File: src/rtl/serial_add_ctrl.sv
// Bit-serial adder: one shared full_adder, LSB first, one bit per clock; start/busy/done handshake.
// Accept edge T -> done pulse in the cycle after edge T+WIDTH; start is ignored while busy.

module full_adder (
  input  logic i_a,
  input  logic i_b,
  input  logic i_c,
  output logic o_s,
  output logic o_c
);
  assign o_s = i_a ^ i_b ^ i_c;
  assign o_c = (i_a & i_b) | (i_c & (i_a ^ i_b));
endmodule

module serial_add_ctrl #(
  parameter int WIDTH = 8
) (
  input  logic             clk,
  input  logic             rst,
  input  logic             start,
  input  logic [WIDTH-1:0] a,
  input  logic [WIDTH-1:0] b,
  input  logic             cin,
  output logic             busy,
  output logic             done,
  output logic [WIDTH-1:0] sum,
  output logic             cout
);
  localparam int CW = $clog2(WIDTH);

  typedef enum logic [1:0] {S_IDLE, S_RUN, S_DONE} state_t;

  state_t           r_state;
  logic [WIDTH-1:0] r_a;
  logic [WIDTH-1:0] r_b;
  logic [WIDTH-1:0] r_part;
  logic [WIDTH-1:0] r_sum;
  logic [CW-1:0]    r_cnt;
  logic             r_c;
  logic             r_cout;
  logic             r_busy;
  logic             r_done;

  logic w_s;
  logic w_c;
  logic w_last;

  full_adder u_fa (
    .i_a (r_a[0]),
    .i_b (r_b[0]),
    .i_c (r_c),
    .o_s (w_s),
    .o_c (w_c)
  );

  assign w_last = (r_cnt == CW'(WIDTH - 1));

  always_ff @(posedge clk) begin
    if (rst) begin
      r_state <= S_IDLE;
      r_a     <= '0;
      r_b     <= '0;
      r_part  <= '0;
      r_sum   <= '0;
      r_cnt   <= '0;
      r_c     <= 1'b0;
      r_cout  <= 1'b0;
      r_busy  <= 1'b0;
      r_done  <= 1'b0;
    end else begin
      case (r_state)
        S_IDLE, S_DONE: begin
          if (start) begin
            r_state <= S_RUN;
            r_a     <= a;
            r_b     <= b;
            r_c     <= cin;
            r_part  <= '0;
            r_cnt   <= '0;
            r_busy  <= 1'b1;
            r_done  <= 1'b0;
          end else begin
            r_state <= S_IDLE;
            r_busy  <= 1'b0;
            r_done  <= 1'b0;
          end
        end
        S_RUN: begin
          // Sum bits enter at the MSB so bit 0 lands at position 0 after WIDTH shifts.
          r_part <= {w_s, r_part[WIDTH-1:1]};
          r_c    <= w_c;
          r_a    <= r_a >> 1;
          r_b    <= r_b >> 1;
          r_cnt  <= r_cnt + CW'(1);
          if (w_last) begin
            r_state <= S_DONE;
            r_sum   <= {w_s, r_part[WIDTH-1:1]};
            r_cout  <= w_c;
            r_busy  <= 1'b0;
            r_done  <= 1'b1;
          end
        end
        default: begin
          r_state <= S_IDLE;
          r_busy  <= 1'b0;
          r_done  <= 1'b0;
        end
      endcase
    end
  end

  assign busy = r_busy;
  assign done = r_done;
  assign sum  = r_sum;
  assign cout = r_cout;
endmodule

File: config.mk
export PLATFORM = ihp-sg13g2
export DESIGN_NAME = serial_add_ctrl
export DESIGN_NICKNAME = d
export VERILOG_FILES = /design/src/rtl/serial_add_ctrl.sv
export SDC_FILE = /design/constraint.sdc
export NUM_CORES = 1
export LEC_CHECK = 0
export BUFFER_PORTS_ARGS = -buffer_cell sg13g2_buf_2
export CELL_PAD_IN_SITES_DETAIL_PLACEMENT = 0
export CELL_PAD_IN_SITES_GLOBAL_PLACEMENT = 1
export CORE_ASPECT_RATIO = 1.1
export CORE_MARGIN = 20
export CORE_UTILIZATION = 45
export CTS_BUF_LIST = sg13g2_buf_4
export DETAILED_ROUTE_END_ITERATION = 8
export GPL_ROUTABILITY_DRIVEN = 0
export HOLD_SLACK_MARGIN = 0.03
export PLACE_DENSITY = 0.8
export SYNTH_ARGS = -nofsm -noshare
export SYNTH_HDL_FRONTEND = slang
export SYNTH_HIERARCHICAL = 1
export SYNTH_SLANG_ARGS = --single-unit
File: constraint.sdc
create_clock -name clk -period 1.56 [get_ports clk]
set_clock_uncertainty 0.1 [all_clocks]
set_input_delay 0.078 -clock clk [delete_from_list [all_inputs] [get_ports clk]]
set_output_delay 0.078 -clock clk [all_outputs]
set_load 0.01 [all_outputs]
# Word level (Yosys, flattened, before mapping)
# Cells that the tools add are included.
# totals
reg_bits,41
in_bits,20
out_inout_bits,11
wordCells,44
# classes
addsub,1
n_eq_ne,5
mux,16
bitwise_logic,6
n_reduce_logical,6
# ops
op,n
one-hot mux 8 bit (2 select lines),3
2-to-1 mux 8 bit,3
one-hot mux 3 bit (2 select lines),1
2-to-1 mux 1 bit,4
"!= test 2 bit, second input constant",2
one-hot mux 1 bit (2 select lines),2
one-hot mux 2 bit (2 select lines),1
AND reduction 2 bit,2
OR reduction 2 bit,2
"adder 3 x 1 -> 3 bit, second input constant",1
"equality test 3 bit, second input constant",1
2-to-1 mux 3 bit,1
AND 1 bit,2
"equality test 2 x 1 -> 1 bit, second input constant",1
"equality test 2 bit, second input constant",1
zero test 2 bit,1
2-to-1 mux 2 bit,1
nonzero test 2 bit,1
bitwise XOR 1 bit,2
inverter 1 bit,1
OR 1 bit,1

# Logic depth before layout (Yosys ltp)
# Gate-level depths: netlist of the first run.
# depth
ltp_word,4
ltp_mapped,6
ltp_nobuf,5

# By module
# The synthesis of the first run kept the hierarchy.
# by_module_without_submodules
mod,instances,cells_per_inst,area_each_um2,seq_area_each_um2
serial_add_ctrl,1,181,3423.4,1910.6
full_adder,1,5,52.6,0.0

# Worst setup path after synthesis of the first run
# Ideal clock, no wire load.
# synth_timing
path_type,flip-flop to flip-flop
start,reg busy (netlist name)
end,reg r_c
setup_ps,127
arrival_time_ps,741
required_time_ps,1333
setup_slack_ps,592
path_stages_with_launch,7
path_buffers,2
synth_period_minus_slack_ps,968
path_cell_list,dfrbpq_1 -> nor2b_2 -> or2_1 -> buf_4 -> buf_4 -> nor2_1 -> nor3_2
# synth_lines
element,line_no,source
"end signal, assigned",77,r_c <= cin;
"end signal, assigned",91,r_c <= w_c;
"end, declared",39,logic r_c;

# Worst setup path in the final report of the first run
# layout_timing
start,in start
end,reg r_b[1]
# layout_via
elab_chain_cells,2
# layout_lines
element,line_no,source
"start, declared",20,"input logic start,"
!= test 2 bit (no line),n/a,
AND reduction 2 bit (no line),n/a,
"end signal, assigned",93,r_b <= r_b >> 1;
"end, declared",35,logic [WIDTH-1:0] r_b;
# Every way passes these cells.
# A chain may end at the register's enable or synchronous reset.

==> results of run 1 <==
cell usage in the layout, fill, tap and decap left out:
master / instances
sg13g2_a21oi_1: 15
sg13g2_a22oi_1: 9
sg13g2_buf_1: 16
sg13g2_buf_2: 31
sg13g2_buf_4: 9
sg13g2_dfrbpq_1: 39
sg13g2_dlygate4sd3_1: 4
sg13g2_inv_1: 2
sg13g2_mux2_1: 15
sg13g2_nand2_1: 18
sg13g2_nand2b_2: 1
sg13g2_nand3_1: 1
sg13g2_nand3b_1: 1
sg13g2_nand4_1: 1
sg13g2_nor2_1: 35
sg13g2_nor2_2: 12
sg13g2_nor2b_1: 1
sg13g2_nor2b_2: 2
sg13g2_nor3_1: 6
sg13g2_nor3_2: 10
sg13g2_o21ai_1: 2
sg13g2_or2_1: 2
sg13g2_tiehi: 39
sg13g2_xnor2_1: 2
cells in the mapped netlist:
master | n | area share (%)
sg13g2_nand2_1 | 18 | 3.8
sg13g2_nand4_1 | 1 | 0.31
sg13g2_nor2_2 | 12 | 3.8
sg13g2_o21ai_1 | 2 | 0.52
sg13g2_buf_4 | 4 | 1.7
sg13g2_xnor2_1 | 2 | 0.84
sg13g2_nor2_1 | 35 | 7.3
sg13g2_nand2b_2 | 1 | 0.42
sg13g2_a21oi_1 | 15 | 3.9
sg13g2_nand3b_1 | 1 | 0.37
sg13g2_a22oi_1 | 9 | 2.8
sg13g2_nor2b_2 | 2 | 0.73
sg13g2_nor3_1 | 6 | 1.6
sg13g2_buf_2 | 1 | 0.26
sg13g2_inv_1 | 1 | 0.16
sg13g2_nand3_1 | 1 | 0.26
sg13g2_dfrbpq_1 | 39 | 55
sg13g2_mux2_1 | 15 | 7.8
sg13g2_tiehi | 1 | 0.21
sg13g2_buf_8 | 3 | 2.0
sg13g2_buf_1 | 4 | 0.84
sg13g2_nor3_2 | 10 | 4.7
sg13g2_or2_1 | 2 | 0.52
sg13g2_nor2b_1 | 1 | 0.26
metrics by stage:
step / hold WS, ns / util (%)
after floorplan: 0.106 / -
after CTS: 0.0382 / 57.6
final: 0.0539 / 57.6
after detailed placement: 0.167 / 54.8
after global placement: 0.164 / 54.8
after global routing: 0.0372 / 57.6
how the worst min path moves through the flow:
| stage | cells past startpoint | to | slack [ns] |
|---|---|---|---|
| after floorplan | 2 | r_a[7] | 0.11 |
| after global placement | 2 | r_part[6] | 0.16 |
| after detailed placement | 2 | r_part[1] | 0.17 |
| after CTS | 4 | r_a[6] | 0.04 |
| after global routing | 4 | r_a[5] | 0.04 |
| final | 4 | r_a[5] | 0.05 |
routing by layer:
layer,GRT usage (%),up-vias,part of all wire (%)
Metal5,0,-,0
Metal4,0,0,1.4
Metal3,7.64,10,42
Metal2,13.8,581,57
Metal1,-,790,-
worst max-delay path: stages:
cell                  delay, ns
sg13g2_dlygate4sd3_1       0.36
sg13g2_buf_2               0.07
sg13g2_nor2b_2             0.10
sg13g2_nor2_2              0.15
sg13g2_buf_1               0.22
sg13g2_nor2_1              0.08
sg13g2_nor3_1              0.11
repair_timing:
item,4_1_cts,5_1_grt
resized for setup,0,0
setup buffers,0,0
endpoints found under the hold margin,7,0
hold buffers,4,0
cell type report:
| cell class | instances | area, sq um |
|---|---|---|
| Tie cell | 39 | 283 |
| Sequential cell | 39 | 1910 |
| Multi-Input combinational cell | 133 | 1390 |
| Fill cell | 424 | 3080 |
| Timing Repair Buffer | 51 | 463 |
| Inverter | 1 | 5.44 |
| Clock buffer | 9 | 131 |
| Clock inverter | 1 | 5.44 |
logic make-up (layout without fill, tap and decap cells):
| group | Yosys count | in the layout |
|---|---|---|
| other | 1 | 39 |
| buffers and inverters | 13 | 62 |
| and+or+nand+nor | 90 | 90 |
| AOI/OAI and AO/OA | 26 | 26 |
| DFF | 39 | 39 |
| muxes | 15 | 15 |
| xor gates and xnor gates | 2 | 2 |
registers in the layout (all words and copies together), names as in the netlist:
register / count
done: 1
r_a: 8
r_b: 8
r_cnt: 3
busy: 1
r_c: 1
r_state: 1
r_part: 7
cout: 1
sum: 8
power breakdown:
group	internal (mW)	switching (mW)
Sequential	1.41	0.0206
Clock	0.213	0.217
Combinational	0.0945	0.112
Total	1.72	0.350
==> results.txt, run 1 <==
The flow ran to the end, and the final reports show no timing, DRC or antenna violations. The detailed-routing iteration count for the pre-antenna-repair pass is 4. The routed via count divided by cell count is 5.06. Setup violations remaining at the end of the flow were counted as 0.

By startpoint and endpoint, the worst setup path is classified as input pin to register. The antenna diode instance count came out at 0. Port buffering added 30 buffers. The total track usage came out at a little over 5%. Clock tree synthesis selected as its root buffer the cell sg13g2_buf_4. The horizontal die dimension came out at 124 um. The number of max-slew violations in the final report came out at 0.

The total core area came out at between 7000 and 8000 sq um. The global-route wire length before repair came out at 9.28 mm. In this run the tightest slew margin relative to its limit is around nine tenths. The post-route cell area came out at approximately 4200 sq um.

The reg-to-reg endpoint is r_a[3]. The portion of the post-synthesis area used by sequential elements is 55.0%. The final instance count without filler cells is 273. The clock reaches the later pin of the worst-skew pair after about 0.22 ns. In this run the worst setup path begins at start. The transition time at the pin with the least slew margin is 0.209 ns. The detailed router put a total of 3.19 mm of wire on Metal2.

The worst register-to-register path has a setup slack of ~0.42 ns. The final routed wirelength across all metal layers is about 5.6 mm. The total power after layout is 2.07 mW. The depth of the worst register-to-register path came out at 5. The Metal4 wire length is 77 um.

The fraction of layout instances using a drive strength above 1 is approximately a quarter. By area, the combinational part of the netlist is dominated by simple AND/OR/NAND/NOR gates. The worst min-delay path category is input pin to register. The die height came out at between 100 and 150 um.

In the synthesized netlist, mux cells make up 7.83% of the area. The average wire length per cell after detail routing came out at 20.5 um. The xor/xnor share of the synthesized area came out at less than 1%. The detailed-routed wire length on Metal3 came out at roughly 2.3 mm. For this design the ratio of total power to cell area is just under 500 nW/um^2.

The total of max-cap violations came out at 0. The post-synthesis cell count is 186. The leakage power came out at 206 nW. The endpoint required time on the critical path is around 1.6 ns. The number of different library cells used by synthesis comes to 24. The total clock buffers created by CTS is 9. The number of routed nets with antenna violations came out at 0.

The simple-gate area share of the yosys netlist is about a quarter. The remaining routing DRC violations came out at 0. The worst reg2reg path startpoint is busy. After the last flow step, the layout net total stands at 294.

The total die area is 16400 sq um. The number of sinks on the clock net is 39. The well tap count came out at 0. The number of buffers on the longest clock path came out at 2. For the worst setup path, the data arrival time is between 1 and 1.5 ns. The post-synthesis sequential element count is 39. The setup TNS is 0 ns. The netlist area before placement is around 3500 sq um. The warning count from the yosys run came out at 4. The post-layout worst setup margin is around 0.38 ns.

The timing-limited maximum frequency is roughly 0.85 GHz. STA classifies the critical path startpoint as an input pin. The initial cell density of the core came out at a little under half. The startpoint identified for the worst hold timing path is a[5]. The post-synthesis compound-gate area fraction is between 7 and 8%. The total number of vias is approximately 1.4k. The number of top-level pins is 31. After layout, the worst path uses about three quarters of the clock period.

The H-tree depth is 3. Setup repair after global routing left no endpoint under its margin. TritonCTS built the clock tree. The time the worst path needs with I/O delays and setup is roughly 1.2 ns. The via count of the first global-routing pass came to between 1.5k and 2k. Entering global routing, the biggest net connects 9 pins. The post-detailed-placement half-perimeter wirelength is roughly 4.3 mm. The clock-pin slew on the worst setup and hold paths is roughly 0.040 ns. Summing all placed instances gives a cell area of 3980 sq um. The count of standard-cell rows is 23. IR analysis of the VDD net gives a maximum drop of 0.00348 V. At the placement stage, the worst setup path has a slack of roughly 0.43 ns.

The capturing instance or port of the critical path is r_b[1]. The maximum fanout encountered on the critical timing path is 8. STA classifies the critical path endpoint as a register.

Compared with the post-synthesis result, the final layout area differs by 20.4%. The total count of hold-check failures in the final report is 0. The number of placed instances, taps included, is ~260.

The max-fanout violation count is 0. The global route total overflow came out at 0. The average footprint of a synthesized cell is between 15 and 20 sq um. The initial antenna violation count came out at 0. The violation count after the first detailed-routing iteration is 49.
Power figures use the tool's default switching activity.
==> run 2: changes to the inputs <==
ABC_AREA = 1   (was default)
PLACE_DENSITY = 0.82   (was 0.8)
clock period = 1.19 ns   (was 1.56 ns; I/O delays follow)
==> results.txt, run 2 <==
The remaining routing DRC violations is 0 (unchanged). The setup TNS is 0 ns (unchanged). The total number of vias came out at 1623 (+18%).

For this run, the leading register cell type out of synthesis is sg13g2_dfrbpq_1. The post-synthesis cell count is 221 (+19%). The timing-limited maximum frequency is 0.870 GHz. The peak ir drop on the vdd network was 0.00433 V (+25%). The depth of the worst register-to-register path came out at 6 (+1). The Metal2 track demand over resource came to 14.9% (+1.1 points). The count of input and output buffers came out at 30 (unchanged). The global-route wire length before repair is 10.4 mm (+12%). The number of sinks on the clock net came to 39 (unchanged). The total power after layout is 2.73 mW (+32%).

The post-detailed-placement half-perimeter wirelength came to 4.57 mm (+6.3%). The final routed wirelength across all metal layers is 6.19 mm (+11%). The data arrival at the endpoint of the critical path came out at 1.15 ns (-0.02 ns). The routed via count divided by cell count came out at 4.98 (-1.6%). The kind of launch point of the worst setup path is an input pin. The post-synthesis sequential element count came out at 39 (unchanged). The layout overhead on the synthesized area is 30.3%. The via count of the first global-routing pass is 1751 (+15%). The average wire length per cell after detail routing came to 19.0 um (-7.5%). The worst-case headroom to the max-slew limit came out at 93.0% (+1.3 points). Sorting the synthesized cells by how often they occur yields 43 x sg13g2_nand2_1, 39 x sg13g2_dfrbpq_1, 28 x sg13g2_nor2b_1. The number of placed instances, taps included came out at 298 (+15%). The library cells used most frequently in the layout, excluding fill and tap cells, are 43 x sg13g2_nand2_1, 39 x sg13g2_dfrbpq_1, 39 x sg13g2_tiehi. The die height is 132 um (-0.48%). The internal power came out at 2.26 mW (+32%). The layout net count came out at 347 (+18%).

The warning count from the yosys run came to 4 (unchanged). The power density over the cells came out at 611 nW/um^2 (+23%). The transition time at the pin with the least slew margin came to 0.175 ns (-0.0335 ns). The number of max-slew violations in the final report is 0 (unchanged). The time the worst path needs with I/O delays and setup came out at approximately 1.1 ns. The antenna diode instance count came to 0 (unchanged).

The maximum fanout encountered on the critical timing path came out at 3 (-5). The fraction of layout instances using a drive strength above 1 came out at 15.6% (-8.2 points). The switching share of power was 17.1% (+0.22 points). The total clock buffers created by CTS is 9 (unchanged).

The proportion of power drawn by combinational gates came out at 10.1% (about the same). The biggest area contributor in the post-synthesis netlist is sg13g2_dfrbpq_1. The share of the clock period used by the worst path is 96.6%. The total count of hold-check failures in the final report came out at 0 (unchanged).

The most common cell in the synthesized netlist is sg13g2_nand2_1. The number of top-level pins is 31 (unchanged). The source-to-sink clock delay at the later pin of the worst-skew pair is 0.23 ns (about the same).

The number of routed nets with antenna violations is 0 (unchanged). The well tap count is 0 (unchanged). The initial antenna violation count came out at 0 (unchanged). The path class of the tightest hold or removal check is input pin to register. The total die area was 16200 sq um (-0.94%). The detailed-routing iteration count for the pre-antenna-repair pass came to 5 (+1). The global route total overflow came out at 0 (unchanged). The count of standard-cell rows came out at 23 (unchanged). The share of the synthesized area in the top cell type was 55.7% (+0.75 points).

The worst slack on hold paths was 0.0322 ns (-0.0217 ns). The total core area is 7220 sq um (-0.57%). The maximum number of pins on one net before global-route repair is 9 (unchanged).

The library cell used most frequently in the layout, excluding fill and tap cells, is sg13g2_nand2_1. The average footprint of a synthesized cell is 15.5 sq um (-17%). The placed cell area is 4030 sq um (+1.3%).

The buffer type at the clock tree root is sg13g2_buf_4. The final instance count without filler cells is 326 (+19%). The area occupied by multi-input gates was 1360 sq um (-1.6%). The hold path depth came out at 4 (unchanged). The count of final setup violators is 0 (unchanged). The max-fanout violation count is 0 (unchanged). The switching power of the nets is 0.467 mW (+34%). The Metal4 global-route usage came out at 0% (unchanged). The total track usage came out at 5.82% (+0.66 points). The portion of total power attributed to the clock network is 21.1% (+0.3 points).

After global routing, the most crowded layer is Metal2. The H-tree depth is 3 (unchanged). The clock-pin slew on the worst setup and hold paths came out at 0.04 ns (about the same). The number of filler instances in the final layout is 401 (-5.4%).

STA classifies the critical path endpoint as a register. The number of buffers on the longest clock path came to 2 (unchanged). The leakage power is 191 nW (-6.8%). Setup repair after global routing left no endpoint under its margin. TritonCTS built the clock tree. The post-route cell area came out at 4470 sq um (+6.8%). The setup path with the least slack is of type input pin to register.

The distinct cell type count of the synthesized netlist is 20 (-17%). The total of max-cap violations came to 0 (unchanged). The initial cell density of the core is 47.5% (-0.38 points). The portion of the post-synthesis area used by sequential elements was 55.7% (+0.75 points). The netlist area before placement is 3430 sq um (-1.4%). The share of total power in sequential cells came out at 68.8% (-0.4 points). The Metal3 global-route usage is 9.10% (+1.5 points). The violation count after the first detailed-routing iteration came to 90 (+84%). In the post-synthesis netlist, the biggest area contributors are sg13g2_dfrbpq_1 56%, sg13g2_nand2_1 9.1%, sg13g2_nor2b_1 7.4%. The buffers inserted during post-CTS setup optimization is 0 (unchanged).

The endpoint required time on the critical path is 1.19 ns (-0.36 ns). The horizontal die dimension is 123 um (-0.46%). The sequential cell area is 1910 sq um (unchanged). The flow ran to the end, and the final reports show no timing, DRC or antenna violations.
[run 2: cell types whose count changed after synthesis, moves of 11 or more]
cell            previous run  this run
sg13g2_mux2_1             15         0
sg13g2_nor2_1             35        20
sg13g2_nand3_1             1        12
sg13g2_o21ai_1             2        20
sg13g2_nor2b_1             1        28
sg13g2_nand2_1            18        43
[run 2: worst paths after layout]
kind | start | to | slack (ns)
hold / removal | b[3] | r_b[3] | 0.03
hold reg to reg | r_part[1] | r_part[1] | 0.19
setup / recovery | start | r_a[7] | 0.04
setup reg to reg | busy | r_a[0] | 0.12
[run 2: kinds of logic after synthesis]
logic type                synth area share (%)
xor gates and xnor gates                 0.423
DFF                                       55.7
and+or+nand+nor                           30.8
buffers and inverters                     4.39
other                                    0.212
AOI/OAI and AO/OA                         8.47
[run 2: what timing repair did]
action                                  CTS  global route
resized for setup                         0             2
endpoints found under the hold margin    25             0
hold buffers                             18             0
endpoints found under the setup margin    0             2
[run 2: worst max-delay path: stages]
cell and delay [ns]:
sg13g2_dlygate4sd3_1 0.35, sg13g2_buf_2 0.08, sg13g2_nor2b_2 0.13, sg13g2_nand2_1 0.06, sg13g2_dlygate4sd3_1 0.39, sg13g2_a21oi_1 0.08
[run 2: power by group through the flow]
stage               Clock (mW)  Combinational, mW  Sequential [mW]
floorplan                    0              0.170             1.89
global placement             0              0.237             1.90
detailed placement           0              0.238             1.90
CTS                      0.597              0.275             1.88
global route             0.650              0.315             1.88
finish                   0.576              0.277             1.88
[run 2: layer usage]
layer | share of wire (%) | routed length (um) | vias to the layer above
Metal2 | 55 | 3410 | 683
Metal3 | 43 | 2680 | 21
Metal4 | 1.6 | 96 | 0
Metal1 | - | - | 919
Metal5 | 0 | 0 | -
[run 2: stage by stage]
stage / worst slack (ns) / utilization, %
global route: 0.000429 / 61.9
finish: 0.0405 / 61.9
CTS: 0.0275 / 61.8
detailed placement: 0.110 / 55.9
global placement: 0.140 / 55.9
floorplan: 0.197 / -
[run 2: cell type report]
cell class                      instances  area share [%]
Clock buffer                            9            2.92
Clock inverter                          1           0.122
Inverter                               11            1.54
Multi-Input combinational cell        160            30.5
Sequential cell                        39            42.8
Tie cell                               39            6.33
Timing Repair Buffer                   67            15.8
==> run 3: changes to the inputs <==
HOLD_SLACK_MARGIN = 0.15   (was 0.03)
SETUP_SLACK_MARGIN = 0.05   (was default)
==> results.txt, run 3 (same netlist as run 2, synthesis figures left out) <==
The die height came out at 132 um (unchanged). The antenna diode instance count is 0 (unchanged). In this run the most critical hold path is launched from start.

The number of buffers on the longest clock path was 2 (unchanged). The violation count after the first detailed-routing iteration was 72 (-20%). The setup path with the least slack is of type register to register. The total track usage is 5.80% (-0.025 points). The global route total overflow is 0 (unchanged). The total number of vias is 1660 (+2.3%). The time the worst path needs with I/O delays and setup is 1.06 ns (-0.0900 ns).

The number of sinks on the clock net is 39 (unchanged). The total of max-cap violations came out at 0 (unchanged). Setup repair after global routing could not meet its margin everywhere. The layout overhead on the synthesized area came out at 32.9%. The number of placed instances, taps included was 298 (unchanged). The well tap count is 0 (unchanged). The total die area was 16200 sq um (unchanged). The post-detailed-placement half-perimeter wirelength came out at 4.57 mm (unchanged). The layout net count came out at 355 (+2.3%). The startpoint identified for the worst register-to-register timing path is busy. The global-route wire length before repair came out at 10.4 mm (-0.35%). The clock-pin slew on the worst setup and hold paths is 0.04 ns (about the same). The data arrival at the endpoint of the critical path came out at 1.06 ns (-0.09 ns). The initial antenna violation count is 0 (unchanged).

The peak ir drop on the vdd network is 0.00432 V (-0.25%). The total core area is 7220 sq um (unchanged). In the layout the commonest cells are 43 x sg13g2_nand2_1, 39 x sg13g2_dfrbpq_1, 39 x sg13g2_tiehi. The worst-case headroom to the max-slew limit came out at 93.0% (about the same).

The setup TNS was 0 ns (unchanged). The timing-limited maximum frequency came to 0.944 GHz (+8.5%). The H-tree depth is 3 (unchanged).

The via count of the first global-routing pass came out at 1747 (-0.23%). The worst min-delay path category is input pin to register. The power density over the cells is 601 nW/um^2 (-1.7%). The final routed wirelength across all metal layers is 6.20 mm (+0.16%). The depth of the worst register-to-register path came to 4 (-2). The library cell used most frequently in the layout, excluding fill and tap cells, is sg13g2_nand2_1. The count of final setup violators is 0 (unchanged).

The sequential cell area came out at 1910 sq um (unchanged). The number of filler instances in the final layout is 394 (-1.7%). The critical path goes through nor2b_2, nand2_1, dlygate4sd3_1, a21oi_1.

The fraction of layout instances using a drive strength above 1 came out at 15.6% (-0.075 points). The leakage power is 187 nW (-2.2%). The initial cell density of the core was 47.5% (unchanged). The detailed-routing iteration count for the pre-antenna-repair pass came out at 5 (unchanged).

The register-to-register setup slack came to 0.13 ns (about the same). The hold path depth is 5 (+1). The number of routed nets with antenna violations was 0 (unchanged). The delay of the slowest critical-path stage is 0.39 ns (about the same).

The final instance count without filler cells came to 334 (+2.5%). The maximum fanout encountered on the critical timing path came out at 5 (+2). The source-to-sink clock delay at the later pin of the worst-skew pair is 0.23 ns (about the same). The maximum number of pins on one net before global-route repair came to 9 (unchanged). The number of top-level pins is 31 (unchanged).

The area occupied by multi-input gates is 1360 sq um (unchanged). The count of input and output buffers is 30 (unchanged). The count of standard-cell rows came out at 23 (unchanged).

The worst setup path is launched from a register. The total clock buffers created by CTS is 9 (unchanged). The worst setup path is captured at a register. The remaining routing DRC violations was 0 (unchanged). The share of the clock period used by the worst path came out at 89.0% (-7.6 points). The horizontal die dimension is 123 um (unchanged). The average wire length per cell after detail routing came out at 18.6 um (-2.2%).

The slowest stage of the critical path is the sg13g2_dlygate4sd3_1 cell. The buffer type at the clock tree root is sg13g2_buf_4. The endpoint required time on the critical path is 1.19 ns (about the same). The total count of hold-check failures in the final report is 0 (unchanged). The routed via count divided by cell count is 4.97 (-0.17%). The flow ran to the end, and the final reports show no timing, DRC or antenna violations. The transition time at the pin with the least slew margin was 0.176 ns (+0.000692 ns). The critical path starts at busy. The max-fanout violation count came out at 0 (unchanged). The number of max-slew violations in the final report came out at 0 (unchanged). TritonCTS built the clock tree. The quantity of hold-fixing buffers added after cts came out at 21 (+3).
==> run 3: changes by cell type in the layout (fill, tap and decap cells not counted), sizes merged <==
| cell | before | now |
|---|---|---|
| dlygate4sd3 | 18 | 21 |
| buf | 58 | 63 |
==> run 3: power by group <==
part           total (mW)  internal [mW]  switching, mW
sequential           1.88           1.85         0.0273
clock               0.574          0.279          0.295
combinational       0.286          0.141          0.144
==> run 3: stage by stage <==
step           total power [mW]  area (sq um)  setup WS (ns)  utilization (%)  hold slack, ns
2_1_floorplan              2.06          3710          0.197                -          0.0429
3_3_place_gp               2.13          4030          0.140             55.9           0.120
3_5_place_dp               2.14          4030          0.110             55.9           0.116
4_1_cts                    2.75          4510         0.0812             62.5           0.163
5_1_grt                    2.85          4560         0.0401             63.1           0.121
6_report                   2.74          4560          0.130             63.1           0.108
==> run 3: per-layer routing <==
layer / vias to the layer above / routed length, um / global-route usage (%)
Metal1: 934 / - / -
Metal3: 32 / 2720 / 9.12
Metal2: 694 / 3340 / 14.8
Metal5: - / 0 / 0
Metal4: 0 / 139 / 0
==> run 3: critical path: cells and delay by family, from the launching register on <==
kind                   cells  cell delay, ns
AOI/OAI and AO/OA          1            0.08
buffers and inverters      1            0.39
and+or+nand+nor            2            0.15
DFF                        1            0.22
==> run 3: repair_timing <==
item                       4_1_cts  5_1_grt
setup endpoints to repair        0       14
resized for setup                0        3
setup buffers                    0        5
hold endpoints to repair        34        1
==> run 3: worst paths after layout <==
check | end
max | r_a[7]
min | r_a[5]
max reg2reg | r_a[7]
min reg2reg | r_part[1]
==> run 3: cell type report <==
cell class              count  share of cell area, %
inverters                  11                   1.51
multi-input cells         160                   29.9
tie cells                  39                   6.21
repair buffers             75                   17.4
clock inverters             1                  0.119
clock buffers               9                   2.87
flip-flops and latches     39                   41.9
